==> src/rtl/text_buffer_writer.sv <==
// text_buffer_writer
//   Write-side terminal controller for the text-mode character RAM. Takes an
//   ASCII byte stream over valid/ready, keeps a cursor, and drives the RAM
//   write port one cell per cycle. CR, LF, BS and FF are interpreted; other
//   control/high bytes are swallowed. The display reads the RAM elsewhere.
//
// Ports
//   clk_i          system clock, all logic on posedge
//   rst_n_i        synchronous reset, active low
//   char_valid_i   char_data_i is presented
//   char_data_i    ASCII byte
//   char_ready_o   byte accepted when char_valid_i & char_ready_o at posedge
//   wr_en_o        character RAM write strobe
//   wr_addr_o      cell address = row*COLS + col
//   wr_data_o      code to write
//   cursor_col_o   current column, 0..COLS-1
//   cursor_row_o   current row, 0..ROWS-1
//   busy_o         a full-screen or line clear is in progress
//
// state      | meaning
// -----------+------------------------------------------------------------
// S_CLR_ALL  | blanking every cell 0..COLS*ROWS-1, cursor set (0,0) at end
// S_IDLE     | accepting bytes, one per cycle
// S_CLR_LINE | blanking the row the cursor just moved onto

module text_buffer_writer #(
   parameter int         COLS   = 80,
   parameter int         ROWS   = 30,
   parameter int         ADDR_W = 12,
   parameter logic [7:0] BLANK  = 8'h20
) (
   input  logic              clk_i,
   input  logic              rst_n_i,
   input  logic              char_valid_i,
   input  logic [7:0]        char_data_i,
   output logic              char_ready_o,
   output logic              wr_en_o,
   output logic [ADDR_W-1:0] wr_addr_o,
   output logic [7:0]        wr_data_o,
   output logic [6:0]        cursor_col_o,
   output logic [4:0]        cursor_row_o,
   output logic              busy_o
);

   localparam logic [1:0] S_CLR_ALL  = 2'd0;
   localparam logic [1:0] S_IDLE     = 2'd1;
   localparam logic [1:0] S_CLR_LINE = 2'd2;

   localparam int CELLS = COLS * ROWS;

   localparam logic [ADDR_W-1:0] CLR_ALL_LEFT  = ADDR_W'(CELLS - 1);
   localparam logic [ADDR_W-1:0] CLR_LINE_LEFT = ADDR_W'(COLS - 1);
   localparam logic [6:0]        LAST_COL      = 7'(COLS - 1);
   localparam logic [4:0]        LAST_ROW      = 5'(ROWS - 1);

   logic [1:0]        state_q,    state_d;
   logic [6:0]        col_q,      col_d;
   logic [4:0]        row_q,      row_d;
   logic [ADDR_W-1:0] clr_addr_q, clr_addr_d;
   // Cells remaining in the current clear; the clear ends when this hits zero.
   logic [ADDR_W-1:0] clr_left_q, clr_left_d;
   logic              wr_en_q,    wr_en_d;
   logic [ADDR_W-1:0] wr_addr_q,  wr_addr_d;
   logic [7:0]        wr_data_q,  wr_data_d;

   logic       accept;
   logic [4:0] row_next;

   function automatic logic [ADDR_W-1:0] cell_addr(input logic [4:0] r,
                                                   input logic [6:0] c);
      return ADDR_W'(r) * ADDR_W'(COLS) + ADDR_W'(c);
   endfunction

   assign char_ready_o = (state_q == S_IDLE);
   assign busy_o       = ~char_ready_o;
   assign accept       = char_valid_i & char_ready_o;
   // No scrolling: moving past the bottom row wraps to the top.
   assign row_next     = (row_q == LAST_ROW) ? 5'd0 : row_q + 5'd1;

   always_comb begin
      state_d    = state_q;
      col_d      = col_q;
      row_d      = row_q;
      clr_addr_d = clr_addr_q;
      clr_left_d = clr_left_q;
      wr_en_d    = 1'b0;
      wr_addr_d  = wr_addr_q;
      wr_data_d  = wr_data_q;

      case (state_q)
         S_CLR_ALL, S_CLR_LINE: begin
            wr_en_d    = 1'b1;
            wr_addr_d  = clr_addr_q;
            wr_data_d  = BLANK;
            clr_addr_d = clr_addr_q + ADDR_W'(1);
            clr_left_d = clr_left_q - ADDR_W'(1);
            if (clr_left_q == '0) begin
               state_d = S_IDLE;
               if (state_q == S_CLR_ALL) begin
                  col_d = 7'd0;
                  row_d = 5'd0;
               end
            end
         end

         S_IDLE: begin
            if (accept) begin
               if (char_data_i >= 8'h20 && char_data_i <= 8'h7E) begin
                  wr_en_d   = 1'b1;
                  wr_addr_d = cell_addr(row_q, col_q);
                  wr_data_d = char_data_i;
                  if (col_q == LAST_COL) begin
                     col_d      = 7'd0;
                     row_d      = row_next;
                     clr_addr_d = cell_addr(row_next, 7'd0);
                     clr_left_d = CLR_LINE_LEFT;
                     state_d    = S_CLR_LINE;
                  end else begin
                     col_d = col_q + 7'd1;
                  end
               end else begin
                  case (char_data_i)
                     8'h0D: col_d = 7'd0;
                     8'h0A: begin
                        row_d      = row_next;
                        clr_addr_d = cell_addr(row_next, 7'd0);
                        clr_left_d = CLR_LINE_LEFT;
                        state_d    = S_CLR_LINE;
                     end
                     8'h08: begin
                        if (col_q != 7'd0) begin
                           col_d     = col_q - 7'd1;
                           wr_en_d   = 1'b1;
                           wr_addr_d = cell_addr(row_q, col_q - 7'd1);
                           wr_data_d = BLANK;
                        end
                     end
                     8'h0C: begin
                        clr_addr_d = '0;
                        clr_left_d = CLR_ALL_LEFT;
                        state_d    = S_CLR_ALL;
                     end
                     default: ;
                  endcase
               end
            end
         end

         default: begin
            // Unreachable encoding: recover through a full clear.
            clr_addr_d = '0;
            clr_left_d = CLR_ALL_LEFT;
            state_d    = S_CLR_ALL;
         end
      endcase
   end

   always_ff @(posedge clk_i) begin
      if (!rst_n_i) begin
         state_q    <= S_CLR_ALL;
         col_q      <= 7'd0;
         row_q      <= 5'd0;
         clr_addr_q <= '0;
         clr_left_q <= CLR_ALL_LEFT;
         wr_en_q    <= 1'b0;
         wr_addr_q  <= '0;
         wr_data_q  <= BLANK;
      end else begin
         state_q    <= state_d;
         col_q      <= col_d;
         row_q      <= row_d;
         clr_addr_q <= clr_addr_d;
         clr_left_q <= clr_left_d;
         wr_en_q    <= wr_en_d;
         wr_addr_q  <= wr_addr_d;
         wr_data_q  <= wr_data_d;
      end
   end

   assign wr_en_o      = wr_en_q;
   assign wr_addr_o    = wr_addr_q;
   assign wr_data_o    = wr_data_q;
   assign cursor_col_o = col_q;
   assign cursor_row_o = row_q;

endmodule

==> config.mk <==
export PLATFORM = asap7
export DESIGN_NAME = text_buffer_writer
export DESIGN_NICKNAME = d
export VERILOG_FILES = /design/src/rtl/text_buffer_writer.sv
export SDC_FILE = /design/constraint.sdc
export NUM_CORES = 1
export LEC_CHECK = 0
export BUFFER_PORTS_ARGS = -buffer_cell BUFx2_ASAP7_75t_R
export CAP_MARGIN = 20
export CORE_AREA = 0.5 0.5 11 11.2
export CORNER = TC
export DETAILED_ROUTE_END_ITERATION = 10
export DIE_AREA = 0 0 11.5 11.7
export GPL_ROUTABILITY_DRIVEN = 0
export MAX_ROUTING_LAYER = M5
export PLACE_DENSITY = 0.77
export REMOVE_ABC_BUFFERS = 1
export SETUP_SLACK_MARGIN = 5.0
export SLEW_MARGIN = 20
export SYNTH_ARGS = -nofsm -noshare
export SYNTH_HDL_FRONTEND = slang
export SYNTH_SLANG_ARGS = --single-unit
==> constraint.sdc <==
# times in ps, capacitances in fF
create_clock -name clk_i -period 1150 [get_ports clk_i]
set_clock_uncertainty 15 [all_clocks]
set_input_delay 115 -clock clk_i [delete_from_list [all_inputs] [get_ports clk_i]]
set_output_delay 115 -clock clk_i [all_outputs]
set_load 5 [all_outputs]
# Word level (Yosys, flattened, before mapping)

Index checks and enable logic that the tools add are counted.

Output and inout port bits: 35
Bits of input ports: 11
Word-level logic and storage cells: 97
Bits in registers: 59

Reductions and logical operators: 11
Magnitude comparators: 2
Bitwise logic cells: 2
Add/sub/neg operators: 7
Multipliers: 2
Mux-type cells: 47
Eq/ne operators: 18

Operators by type and width:

| operator                                                        | number |
|---|---|
| two-way mux 12 bit                                              | 10 |
| case mux 12 bit (2 select lines)                                | 5 |
| two-way mux 7 bit                                               | 6 |
| two-way mux 5 bit                                               | 7 |
| equality test 8 x 4 -> 1 bit (second input constant)            | 4 |
| two-way mux 8 bit                                               | 4 |
| case mux 7 bit (2 select lines)                                 | 2 |
| adder 12 x 7 -> 12 bit                                          | 2 |
| multiplier 5 x 3 -> 8 bit (second input constant)               | 2 |
| case mux 8 bit (2 select lines)                                 | 1 |
| adder 12 x 1 -> 12 bit (second input constant)                  | 1 |
| zero test 12 bit                                                | 1 |
| AND reduction 6 bit                                             | 2 |
| subtractor 12 x 1 -> 12 bit (second input constant)             | 1 |
| case mux 5 bit (2 select lines)                                 | 1 |
| != test 3 x 1 -> 1 bit (second input constant)                  | 3 |
| >= comparator 8 x 6 -> 1 bit (second input constant)            | 1 |
| less-or-equal comparator 8 x 7 -> 1 bit (second input constant) | 1 |
| two-way mux 2 bit                                               | 4 |
| != test 4 x 1 -> 1 bit (second input constant)                  | 2 |
| case mux 2 bit (2 select lines)                                 | 2 |
| AND reduction 4 bit                                             | 2 |
| adder 7 x 1 -> 7 bit (second input constant)                    | 1 |
| equality test 7 bit (second input constant)                     | 1 |
| other kinds (19)                                                | 23 |

# Logic depth before layout (Yosys ltp)

Gate-level depths: netlist of the first run.

Word-level depth: 7
Gate-level depth with buffers: 11
Depth with buffers taken out: 10

# Worst setup path after synthesis of the first run

Ideal clock, no wire load.

Kind: input port to flip-flop
Start point: input port char_data_i[0]
End point: register wr_addr_q[6], in the netlist wr_addr_o[6]
Arrival: 426.1 ps
Cell stages on the path: 11
Path buffers: 1
Path slack: 703.6 ps
Data required time: 1129.6 ps
Cell sequence: AND4x1 AOI211x1 BUFx3 OR3x2 NAND3x2 FAx1 XNOR2x2 XNOR2x2 OA211x2 AO21x1 AND2x2

Cells in the longest elaborated chain, start to end: 5
Elaborated cells on any way between the ends: 10
Classes of those cells: order compare: 2; eq/ne: 3; mux: 3; reduce/logical: 2

Ends and longest elaborated chain:

| item                                                                                    | RTL line | RTL |
|---|---|---|
| start, declared                                                                         | 35       | `input logic [7:0] char_data_i,` |
| >= comparator 8 x 6 -> 1 bit or less-or-equal comparator 8 x 7 -> 1 bit (tied branches) | 108      | `if (char_data_i >= 8'h20 && char_data_i <= 8'h7E) begin` |
| logical AND 1 bit                                                                       | 108      |  |
| two-way mux 12 bit                                                                      | 108      |  |
| two-way mux 12 bit                                                                      | 107      | `if (accept) begin` |
| case mux 12 bit (2 select lines)                                                        | 90       | `case (state_q)` |
| end signal, assigned                                                                    | 175      | `wr_addr_q <= wr_addr_d;` |
| end, declared                                                                           | 63       | `logic [ADDR_W-1:0] wr_addr_q, wr_addr_d;` |

Several ways; a longest one is shown, not always the timed one. The select of a mux whose other input is x is not followed.
A chain may end at the register's enable or synchronous reset.

# Worst setup path after layout of the first run

Start point: register state_q[0]
End point: output port char_ready_o

Cells in the longest elaborated chain, start to end: 1

Ends and longest elaborated chain:

| item                         | RTL line | RTL |
|---|---|---|
| start, declared              | 56       | `logic [1:0] state_q, state_d;` |
| start signal, assigned       | 169      | `state_q <= state_d;` |
| equality test 2 x 1 -> 1 bit | 74       | `assign char_ready_o = (state_q == S_IDLE);` |
| end, declared                | 36       | `output logic char_ready_o,` |

Every way passes these cells.

==> results of run 1 <==
sequential cells by signal (all words and copies together), names as in the netlist:
register	count
wr_data_o	7
cursor_col_o	7
cursor_row_o	5
clr_addr_q	12
wr_addr_o	12
wr_en_o	1
state_q	2
clr_left_q	12
synthesized netlist by cell type, types with 7 or more instances:
library cell  number  area share
NAND2x1           27       0.039
INVx1             70       0.051
AND3x1            32       0.047
AO221x1           10       0.024
DFFHQNx1          58        0.28
OR2x2              9       0.013
OA211x2           19       0.037
NOR2x1            16       0.023
AND2x2            39       0.057
AND4x1             9       0.015
AO21x1            52       0.076
AOI21x1            8       0.016
BUFx2             24       0.029
AO32x1            19       0.037
OA21x2            28       0.047
BUFx3              7       0.010
XNOR2x2           17       0.045
AO22x1             8       0.017
OR3x1             14       0.020
worst paths after layout:
path	start	end	slack, ps	depth (start not counted)
setup / recovery	state_q[0]$_SDFFE_PN0P_	char_ready_o	636	4
hold / removal	wr_addr_o[2]$_SDFFE_PN0P_	wr_addr_o[2]$_SDFFE_PN0P_	46	1
setup reg to reg	state_q[0]$_SDFFE_PN0P_	cursor_col_o[5]$_SDFFE_PN0P_	689	8
hold reg to reg	wr_addr_o[2]$_SDFFE_PN0P_	wr_addr_o[2]$_SDFFE_PN0P_	46	1
metal layers:
layer | vias to the layer above | routed length, µm | share of wire
M7 | - | 0 | 0
M6 | 0 | 0 | 0
M5 | 0 | 37 | 0.031
M4 | 54 | 89 | 0.075
M3 | 263 | 582 | 0.49
M2 | 2532 | 481 | 0.40
M1 | 1837 | - | -
where the power goes:
| group | switching [mW] | total, mW | internal, mW |
|---|---|---|---|
| registers | 0.000788 | 0.0610 | 0.0602 |
| logic | 0.00477 | 0.00918 | 0.00435 |
| clock network | 0.0217 | 0.0444 | 0.0227 |
kinds of logic after synthesis:
kind of cell               Yosys count
other                                1
adders and majority gates            2
and+or+nand+nor                    160
buffers and inverters              108
DFF                                 58
xor gates and xnor gates            24
AOI/OAI and AO/OA                  164
per-stage QoR:
step / power, mW / cell area, µm²
after floorplan: 0.07013 / 57.43
after global placement: 0.07264 / 63.00
after detailed placement: 0.07270 / 63.00
after CTS: 0.1149 / 64.60
after global routing: 0.1176 / 64.60
final: 0.1146 / 64.60
worst reg2reg max path, stage delays in order (launching register included):
cell	delay [ps]
DFFHQNx1	60
INVx1	31
NAND2x1	70
INVx1	101
NAND2x1	39
OA21x2	50
INVx1	21
AO221x1	34
OA211x2	36
layout make-up:
cell class	instances	area, µm²
fillers	590	45.14
multi-input cells	350	37.14
flip-flops and latches	58	16.91
inverters	74	3.339
repair buffers	45	3.295
well taps	78	2.274
clock buffers	16	1.604
tie cells	1	0.04374
==> impl_metrics.csv, run 1 <==
group,metric,value,unit
power_and_ir_drop,ir_drop,0.0007429,V
timing,slew_headroom,0.3906,
setup_path,endpoint_kind,"output port",
routing,drc,0,
cts,clk_latency,63,ps
power_and_ir_drop,pwr_density_cell,1774,nW/µm²
timing,tns,0,ps
timing,post-route-min-period,514.3,ps
routing,via_count,4686,
yosys,synth_compound_area_frac,0.3037,
finish,final_util,0.5887,
placement,dp_hpwl,820,µm
yosys,ys_types,43,
setup_path,required,1020,ps
setup_path,critPathBufInv,3,
setup_path,cp_max_fo,21,
finish,final_common_cell,"INVx1",
setup_path,crit_family,"buffers and inverters",
routing,ant_nets,0,
cts,post_cts_resized,0,
cts,clk_pin_slew,30,ps
routing,first_pass_iters,3,
routing,wl,1.190,mm
yosys,ys_seq_elements,58,
floorplanning,core_area,109.7,µm²
timing,clock.fmax,1.945,GHz
timing,final-max-slew-violation-count,0,
cts,cts-root-buf,"BUFx2",
yosys,synth_area,60.20,µm²
run,drv_cap,0,
timing,setup_viol,0,
power_and_ir_drop,leakage,66.59,nW
timing,whs,45.96,ps
cts,postCtsSetupRepairBufs,0,
setup_path,worstSetupPathType,"flop to output port",
cts,cts_num_sinks,58,
cts,ctsHoldBuffers,0,
finish,syn_to_final_growth,7.314,%
timing,fin_ws,635.7,ps
global_routing,grt.total_usage,0.1417,
global_routing,busiest_layer,"M2",
yosys,yosysWarnings,1,
cts,ctsLongestPathBuffers,2,
setup_path,cp_slowest_stage_delay,99,ps
placement,pre_cts_slack,640.6,ps
hold_path,hp-class,"flop to flop",
setup_path,cp_slowest_cell,"INVx1",
global_routing,grt_pass1_wl,1.927,mm
floorplanning,start_util,0.5486,
timing,period_share,0.4472,
cts,cts_inserted_buffers,9,
timing,rsz0062_at_grt,"false",
floorplanning,dieArea,134.6,µm²
placement,place_inst,606,
global_routing,grtUsagem2,0.2618,
routing,post_drt_via_cell_ratio,7.534,
setup_path,cpMostUsedCell,"INVx1",
floorplanning,fp.dieW,11.50,µm
finish,final_cells,622,
floorplanning,rows,39,
routing,avgRoutedWirePerCell,1.913,µm
routing,drt_iter0_drc,119,
floorplanning,die_h,11.70,µm
global_routing,grt_max_degree,51,
cts,htree_num_levels,3,
yosys,synth_fa_ha_area_frac,0.005570,
setup_path,arrival,384,ps
yosys,ys_seq_area_frac,0.2809,
floorplanning,io_pins,46,
global_routing,gr-total-overflow,0,
timing,finalHoldViolCount,0,
yosys,synth-xor-area-share,0.06466,
setup_path,start_kind,"flop",
yosys,synth_cells,517,
finish,num_antenna_cells,0,
yosys,synthSimpleGateAreaFrac,0.2429,
timing,worst_pin_slew,195.0,ps
yosys,synth_comb_area_leader,"compound AO/OA/AOI/OAI gates",
yosys,synth_flop_cell,"DFFHQNx1",
finish,final_cell_mix,"70 x INVx1, 58 x DFFHQNx1, 56 x BUFx2",
placement,port_buffers,44,
run_status,status,"finished clean",
global_routing,grt_use_m3,0.2138,
finish,layout-drive-gt1-share,0.3585,
finish,nNetsFinal,551,
global_routing,gr-usage-m4,0.02297,
yosys,async_flop_share,0,
global_routing,grt_pass1_vias,4247,
setup_path,timing.critical_path.cells,"INVx1, NAND2x1, INVx1, BUFx2",
cts,cts_tree,"built",
yosys,avgSynthCellArea,0.1164,µm²
No activity file was read; power rests on OpenSTA's default activity.
==> run 2: changes to the inputs <==
==> constraint.sdc (replaced) <==
# times in ps, capacitances in fF
create_clock -name clk_i -period 495 [get_ports clk_i]
set_clock_uncertainty 15 [all_clocks]
set_input_delay 49.5 -clock clk_i [delete_from_list [all_inputs] [get_ports clk_i]]
set_output_delay 49.5 -clock clk_i [all_outputs]
set_load 5 [all_outputs]
==> impl_metrics.csv, run 2 (synthesis gave the netlist of run 1 again) <==
group,metric,value,unit
power_and_ir_drop,power,253.7,µW
global_routing,grt_pass1_wl,1.966,mm
power_and_ir_drop,leakage,68.00,nW
run,drv_cap,0,
global_routing,grt_pass1_vias,4319,
setup_path,cpMostUsedCell,"XNOR2x2",
routing,ant_nets,0,
setup_path,arrival,465,ps
setup_path,critPathBufInv,0,
timing,final-max-slew-violation-count,0,
floorplanning,core_area,109.7,µm²
setup_path,start_kind,"flop",
timing,tns,0,ps
setup_path,r2r_setup_slack,76,ps
routing,drc,0,
setup_path,r2r_end,"wr_addr_o[6]$_SDFFE_PN0P_",
floorplanning,io_pins,46,
finish,multi_input_area,37.14,µm²
floorplanning,die_h,11.70,µm
setup_path,r2r_cells,10,
floorplanning,rows,39,
setup_path,cp-startpoint,"cursor_col_o[1]$_SDFFE_PN0P_",
setup_path,timing.critical_path.cells,"AND5x1, XNOR2x2, OR2x2, OA21x2, FAx1, XNOR2x2, XNOR2x2, OA211x2, AO21x1, AND2x2",
placement,pre_cts_slack,82.49,ps
routing,wirelength_m2,474,µm
global_routing,gr-total-overflow,0,
setup_path,worstSetupPathType,"flop to flop",
placement,port_buffers,44,
floorplanning,dieArea,134.6,µm²
floorplanning,start_util,0.5486,
finish,final_util,0.5967,
routing,first_pass_iters,3,
cts,post_cts_resized,0,
finish,final_cell_mix,"70 x INVx1, 60 x BUFx2, 58 x DFFHQNx1",
setup_path,crit_cells,10,
finish,nNetsFinal,565,
finish,syn_to_final_growth,8.767,%
timing,slew_headroom,0.6179,
timing,period_share,0.8467,
hold_path,hp-class,"primary input to flop",
cts,ctsHoldBuffers,5,
timing,clock.fmax,2.386,GHz
routing,drt_iter0_drc,79,
timing,whs,7.955,ps
global_routing,grt_max_degree,38,
timing,setup_viol,0,
finish,final-seq-area,16.91,µm²
timing,rsz0062_at_grt,"false",
routing,via_count,4799,
cts,htree_num_levels,3,
setup_path,cp-endpoint,"wr_addr_o[6]$_SDFFE_PN0P_",
global_routing,grt.total_usage,0.1455,
finish,final.fill_count,596,
routing,post_drt_via_cell_ratio,7.546,
setup_path,cp_max_fo,12,
run_status,status,"finished clean",
routing,dr_wl_m4,107,µm
routing,m3WireLength,590,µm
cts,cts_tree,"built",
setup_path,crit_family,"XOR/XNOR gates",
setup_path,cp_slowest_stage_delay,94,ps
timing,post-route-min-period,419.1,ps
floorplanning,fp.dieW,11.50,µm
timing,worst_pin_slew,122.3,ps
timing,fin_ws,75.87,ps
finish,num_antenna_cells,0,
power_and_ir_drop,pwr_density_cell,3874,nW/µm²
power_and_ir_drop,ir_drop,0.002374,V
cts,postCtsSetupRepairBufs,0,
placement,dp_hpwl,871.6,µm
cts,cts_inserted_buffers,9,
setup_path,required,540,ps
routing,wl,1.208,mm
setup_path,endpoint_kind,"flop",
timing,finalHoldViolCount,0,
finish,final_common_cell,"INVx1",
cts,ctsLongestPathBuffers,2,
cts,cts-root-buf,"BUFx2",
setup_path,cp_slowest_cell,"DFFHQNx1",
routing,avgRoutedWirePerCell,1.899,µm
setup_path,r2r-start,"cursor_col_o[1]$_SDFFE_PN0P_",
cts,clk_latency,66,ps
finish,layout-drive-gt1-share,0.3746,
cts,clk_pin_slew,34,ps
cts,cts_num_sinks,58,
## run 2: changes by cell type in the layout (fill, tap and decap cells not counted)
cell	delta
BUFx10	-2
BUFx2	+4
INVx3	+4
BUFx3	+8
## run 2: layout make-up
type | count | area share
multi-input combinational | 350 | 0.5671
clock buffer | 12 | 0.01603
timing repair buffer | 59 | 0.06769
tie | 1 | 0.0006680
clock inverter | 4 | 0.004453
tap | 78 | 0.03474
sequential | 58 | 0.2583
inverter | 74 | 0.05099
## run 2: through the flow
step	cells	area [µm²]
6_report	636	65.48
5_1_grt	636	65.48
4_1_cts	635	65.41
3_5_place_dp	614	63.70
3_3_place_gp	614	63.70
2_1_floorplan	483	57.43
## run 2: worst min path at each step
stage,startpoint,endpoint,cells past startpoint
floorplan,rst_n_i,clr_left_q[1]$_SDFFE_PN1P_,1
global placement,wr_addr_o[2]$_SDFFE_PN0P_,wr_addr_o[2]$_SDFFE_PN0P_,1
detailed placement,wr_addr_o[2]$_SDFFE_PN0P_,wr_addr_o[2]$_SDFFE_PN0P_,1
CTS,char_data_i[5],wr_data_o[5]$_SDFFE_PN1P_,4
global route,char_data_i[6],wr_data_o[6]$_SDFFE_PN0P_,3
finish,char_data_i[4],wr_data_o[4]$_SDFFE_PN0P_,3
## run 2: worst reg2reg max path, stage by stage (launching register included)
cell	delay, ps
DFFHQNx1	94
AND5x1	54
XNOR2x2	40
OR2x2	24
OA21x2	21
FAx1	28
XNOR2x2	42
XNOR2x2	25
OA211x2	31
AO21x1	22
AND2x2	19
## run 2: where the power goes
group          leakage [nW]  internal (mW)  switching [mW]
sequential             12.7          0.140         0.00185
clock                  1.43         0.0354          0.0542
combinational          53.9         0.0110          0.0115
## run 2: per-layer routing
metal,vias to the layer above,share of wire,track usage
M7,-,0,-
M6,0,0,-
M5,0,0.029,0.03681
M4,50,0.089,0.02709
M3,305,0.49,0.2182
M2,2580,0.39,0.2658
M1,1864,-,-
==> run 3: changes to the inputs <==
--- a/config.mk
+++ b/config.mk
@@ -5,12 +5,13 @@
 export SDC_FILE = /design/constraint.sdc
 export NUM_CORES = 1
 export LEC_CHECK = 0
+export ABC_AREA = 1
 export BUFFER_PORTS_ARGS = -buffer_cell BUFx2_ASAP7_75t_R
 export CAP_MARGIN = 20
-export CORE_AREA = 0.5 0.5 11 11.2
+export CORE_AREA = 0.5 0.5 11.4 11.6
 export CORNER = TC
 export DETAILED_ROUTE_END_ITERATION = 10
-export DIE_AREA = 0 0 11.5 11.7
+export DIE_AREA = 0 0 11.9 12.1
 export GPL_ROUTABILITY_DRIVEN = 0
 export MAX_ROUTING_LAYER = M5
 export PLACE_DENSITY = 0.77
==> constraint.sdc (replaced) <==
# times in ps, capacitances in fF
create_clock -name clk_i -period 345 [get_ports clk_i]
set_clock_uncertainty 15 [all_clocks]
set_input_delay 34.5 -clock clk_i [delete_from_list [all_inputs] [get_ports clk_i]]
set_output_delay 34.5 -clock clk_i [all_outputs]
set_load 5 [all_outputs]
==> impl_metrics.csv, run 3 <==
group,metric,value,unit
run_status,status,"finished clean",
finish,final_area,77.76,µm²
floorplanning,dieArea,144.0,µm²
yosys,ys_types,37,
placement,pre_cts_slack,-5.507,ps
floorplanning,io_pins,46,
timing,post-route-min-period,341.2,ps
cts,cts_inserted_buffers,9,
finish,nNetsFinal,696,
setup_path,arrival,382,ps
setup_path,cp_max_fo,6,
yosys,yosys.area.top_type,"DFFHQNx1",
yosys,synth_cells,544,
routing,ant_nets,0,
routing,wl,1.344,mm
yosys,yosysWarnings,1,
cts,cts-root-buf,"BUFx4",
finish,final-seq-area,16.94,µm²
yosys,async_flop_share,0,
routing,drt_iter0_drc,68,
floorplanning,fp.dieW,11.90,µm
yosys,synthTopCellsByCount,"80 x INVx1, 58 x DFFHQNx1, 55 x NOR2x1",
setup_path,start_kind,"flop",
placement,placed_area,72.21,µm²
global_routing,grt_pass1_vias,4745,
global_routing,grt_max_degree,21,
setup_path,critPathBufInv,4,
setup_path,timing.critical_path.cells,"BUFx3, NOR2x2, AND3x1, AND3x1, OA22x2, INVx2, AOI21x1, BUFx3, INVx4, OA21x2, OR3x1",
cts,cts_num_sinks,58,
finish,layout-drive-gt1-share,0.3875,
global_routing,grt_use_m3,0.2427,
setup_path,crit_family,"simple AND/OR/NAND/NOR gates",
timing,worst_pin_slew,130.8,ps
power_and_ir_drop,pwr_density_cell,13980,nW/µm²
global_routing,gr-total-overflow,0,
power_and_ir_drop,leakage,81.74,nW
placement,port_buffers,44,
finish,final_common_cell,"BUFx3",
cts,clk_pin_slew,20,ps
floorplanning,die_h,12.10,µm
setup_path,worstSetupPathType,"flop to flop",
finish,final.fill_count,598,
timing,rsz0062_at_grt,"true",
yosys,ys_seq_elements,58,
yosys,synth_flop_cell,"DFFHQNx1",
finish,syn_to_final_growth,25.19,%
placement,dp_hpwl,1.004,mm
timing,period_share,0.9891,
setup_path,required,385,ps
yosys,synth_top_area_frac,0.2723,
cts,htree_num_levels,3,
finish,multi_input_area,39.95,µm²
power_and_ir_drop,power,1.087,mW
global_routing,grt_pass1_wl,2.129,mm
setup_path,cp_slowest_cell,"DFFHQNx1",
routing,first_pass_iters,4,
floorplanning,core_area,117.2,µm²
run,drv_cap,0,
floorplanning,start_util,0.5299,
setup_path,cp_slowest_stage_delay,63,ps
finish,final_cell_mix,"91 x BUFx3, 77 x INVx1, 56 x DFFHQNx1",
setup_path,endpoint_kind,"flop",
timing,clock.fmax,2.931,GHz
routing,drc,0,
routing,via_count,5134,
timing,finalHoldViolCount,0,
global_routing,busiest_layer,"M2",
floorplanning,rows,40,
global_routing,gr-usage-m4,0.02422,
power_and_ir_drop,ir_drop,0.007349,V
finish,num_antenna_cells,0,
yosys,netlist_top_cells_area,"DFFHQNx1 27%, NOR2x1 7.7%, AOI21x1 7.5%",
yosys,yosysMostFrequentCell,"INVx1",
global_routing,grtUsagem2,0.2528,
routing,avgRoutedWirePerCell,1.748,µm
cts,cts_tree,"built",
cts,ctsLongestPathBuffers,2,
cts,clk_latency,61,ps
timing,slew_headroom,0.5913,
yosys,avgSynthCellArea,0.1142,µm²
timing,final-max-slew-violation-count,0,
yosys,ys_seq_area_frac,0.2723,
timing,fin_ws,3.775,ps
yosys,synth_area,62.11,µm²
routing,post_drt_via_cell_ratio,6.676,
global_routing,grt.total_usage,0.1473,
timing,setup_viol,0,
hold_path,hp-class,"primary input to flop",
run 3: changes by cell type after synthesis, moves of 14 or more:
cell,before,now
NAND3x1,0,17
NAND2x1,27,50
AO21x1,52,38
XNOR2x2,17,3
AOI21x1,8,40
OAI21x1,5,31
NOR2x1,16,55
OA211x2,19,4
AND3x1,32,16
run 3: per-layer routing:
layer,wire length [µm],vias to the layer above
M1,-,2064
M2,486,2751
M3,717,269
M4,108,50
M5,31,0
M6,0,0
M7,0,-
run 3: worst register-to-register path, stage by stage, from the launching register on:
cell      delay (ps)
DFFHQNx1          63
BUFx3             30
NOR2x2            13
AND3x1            29
AND3x1            30
OA22x2            26
INVx2              7
AOI21x1           31
BUFx3             32
INVx4             10
OA21x2            24
OR3x1             26
run 3: final timing paths:
check / start / slack [ps] / cells past startpoint / endpoint
setup / recovery: cursor_col_o[0]$_SDFFE_PN0P_ / 4 / 11 / clr_left_q[2]$_SDFFE_PN1P_
hold / removal: char_data_i[2] / 4 / 3 / wr_data_o[2]$_SDFFE_PN0P_
setup reg to reg: cursor_col_o[0]$_SDFFE_PN0P_ / 4 / 11 / clr_left_q[2]$_SDFFE_PN1P_
hold reg to reg: wr_addr_o[1]$_SDFFE_PN0P_ / 38 / 1 / wr_addr_o[1]$_SDFFE_PN0P_
run 3: kinds of logic after synthesis:
family,synth area share
and+or+nand+nor,0.3085
buffers and inverters,0.09272
other,0.0007042
AOI/OAI and AO/OA,0.2838
adders and majority gates,0.003286
xor gates and xnor gates,0.03873
DFF,0.2723
run 3: area by class of cell:
type / instances / share of cell area
well taps: 80 / 0.03000
clock buffers: 15 / 0.02025
repair inverters: 2 / 0.001875
multi-input cells: 375 / 0.5138
repair buffers: 148 / 0.1614
inverters: 89 / 0.05325
clock inverters: 1 / 0.0009376
flip-flops and latches: 58 / 0.2179
tie cells: 1 / 0.0005625
run 3: stage by stage:
| step | utilization | instances | setup TNS, ps | hold slack, ps |
|---|---|---|---|---|
| floorplan | - | 523 | -9044 | 13.78 |
| finish | 0.6633 | 769 | 0 | 3.890 |
| detailed placement | 0.6160 | 716 | -35.64 | 36.84 |
| global placement | 0.6160 | 716 | -4.316 | 36.60 |
| global route | 0.6633 | 769 | -14.70 | 1.649 |
| CTS | 0.6430 | 749 | 0 | 2.141 |
run 3: timing repair:
item | CTS | global route
hold buffers | 7 | 0
gates cloned | 1 | 3
resized for setup | 6 | 17
setup buffers | 9 | 17
setup endpoints to repair | 28 | 47
pin swaps | 6 | 20
endpoints found under the hold margin | 10 | 0
run 3: where the power goes:
| part | internal [mW] | switching, mW | leakage [nW] |
|---|---|---|---|
| clock | 0.0788 | 0.0733 | 1.94 |
| combinational | 0.269 | 0.369 | 66.9 |
| sequential | 0.273 | 0.0245 | 12.9 |
| total | 0.620 | 0.467 | 81.7 |
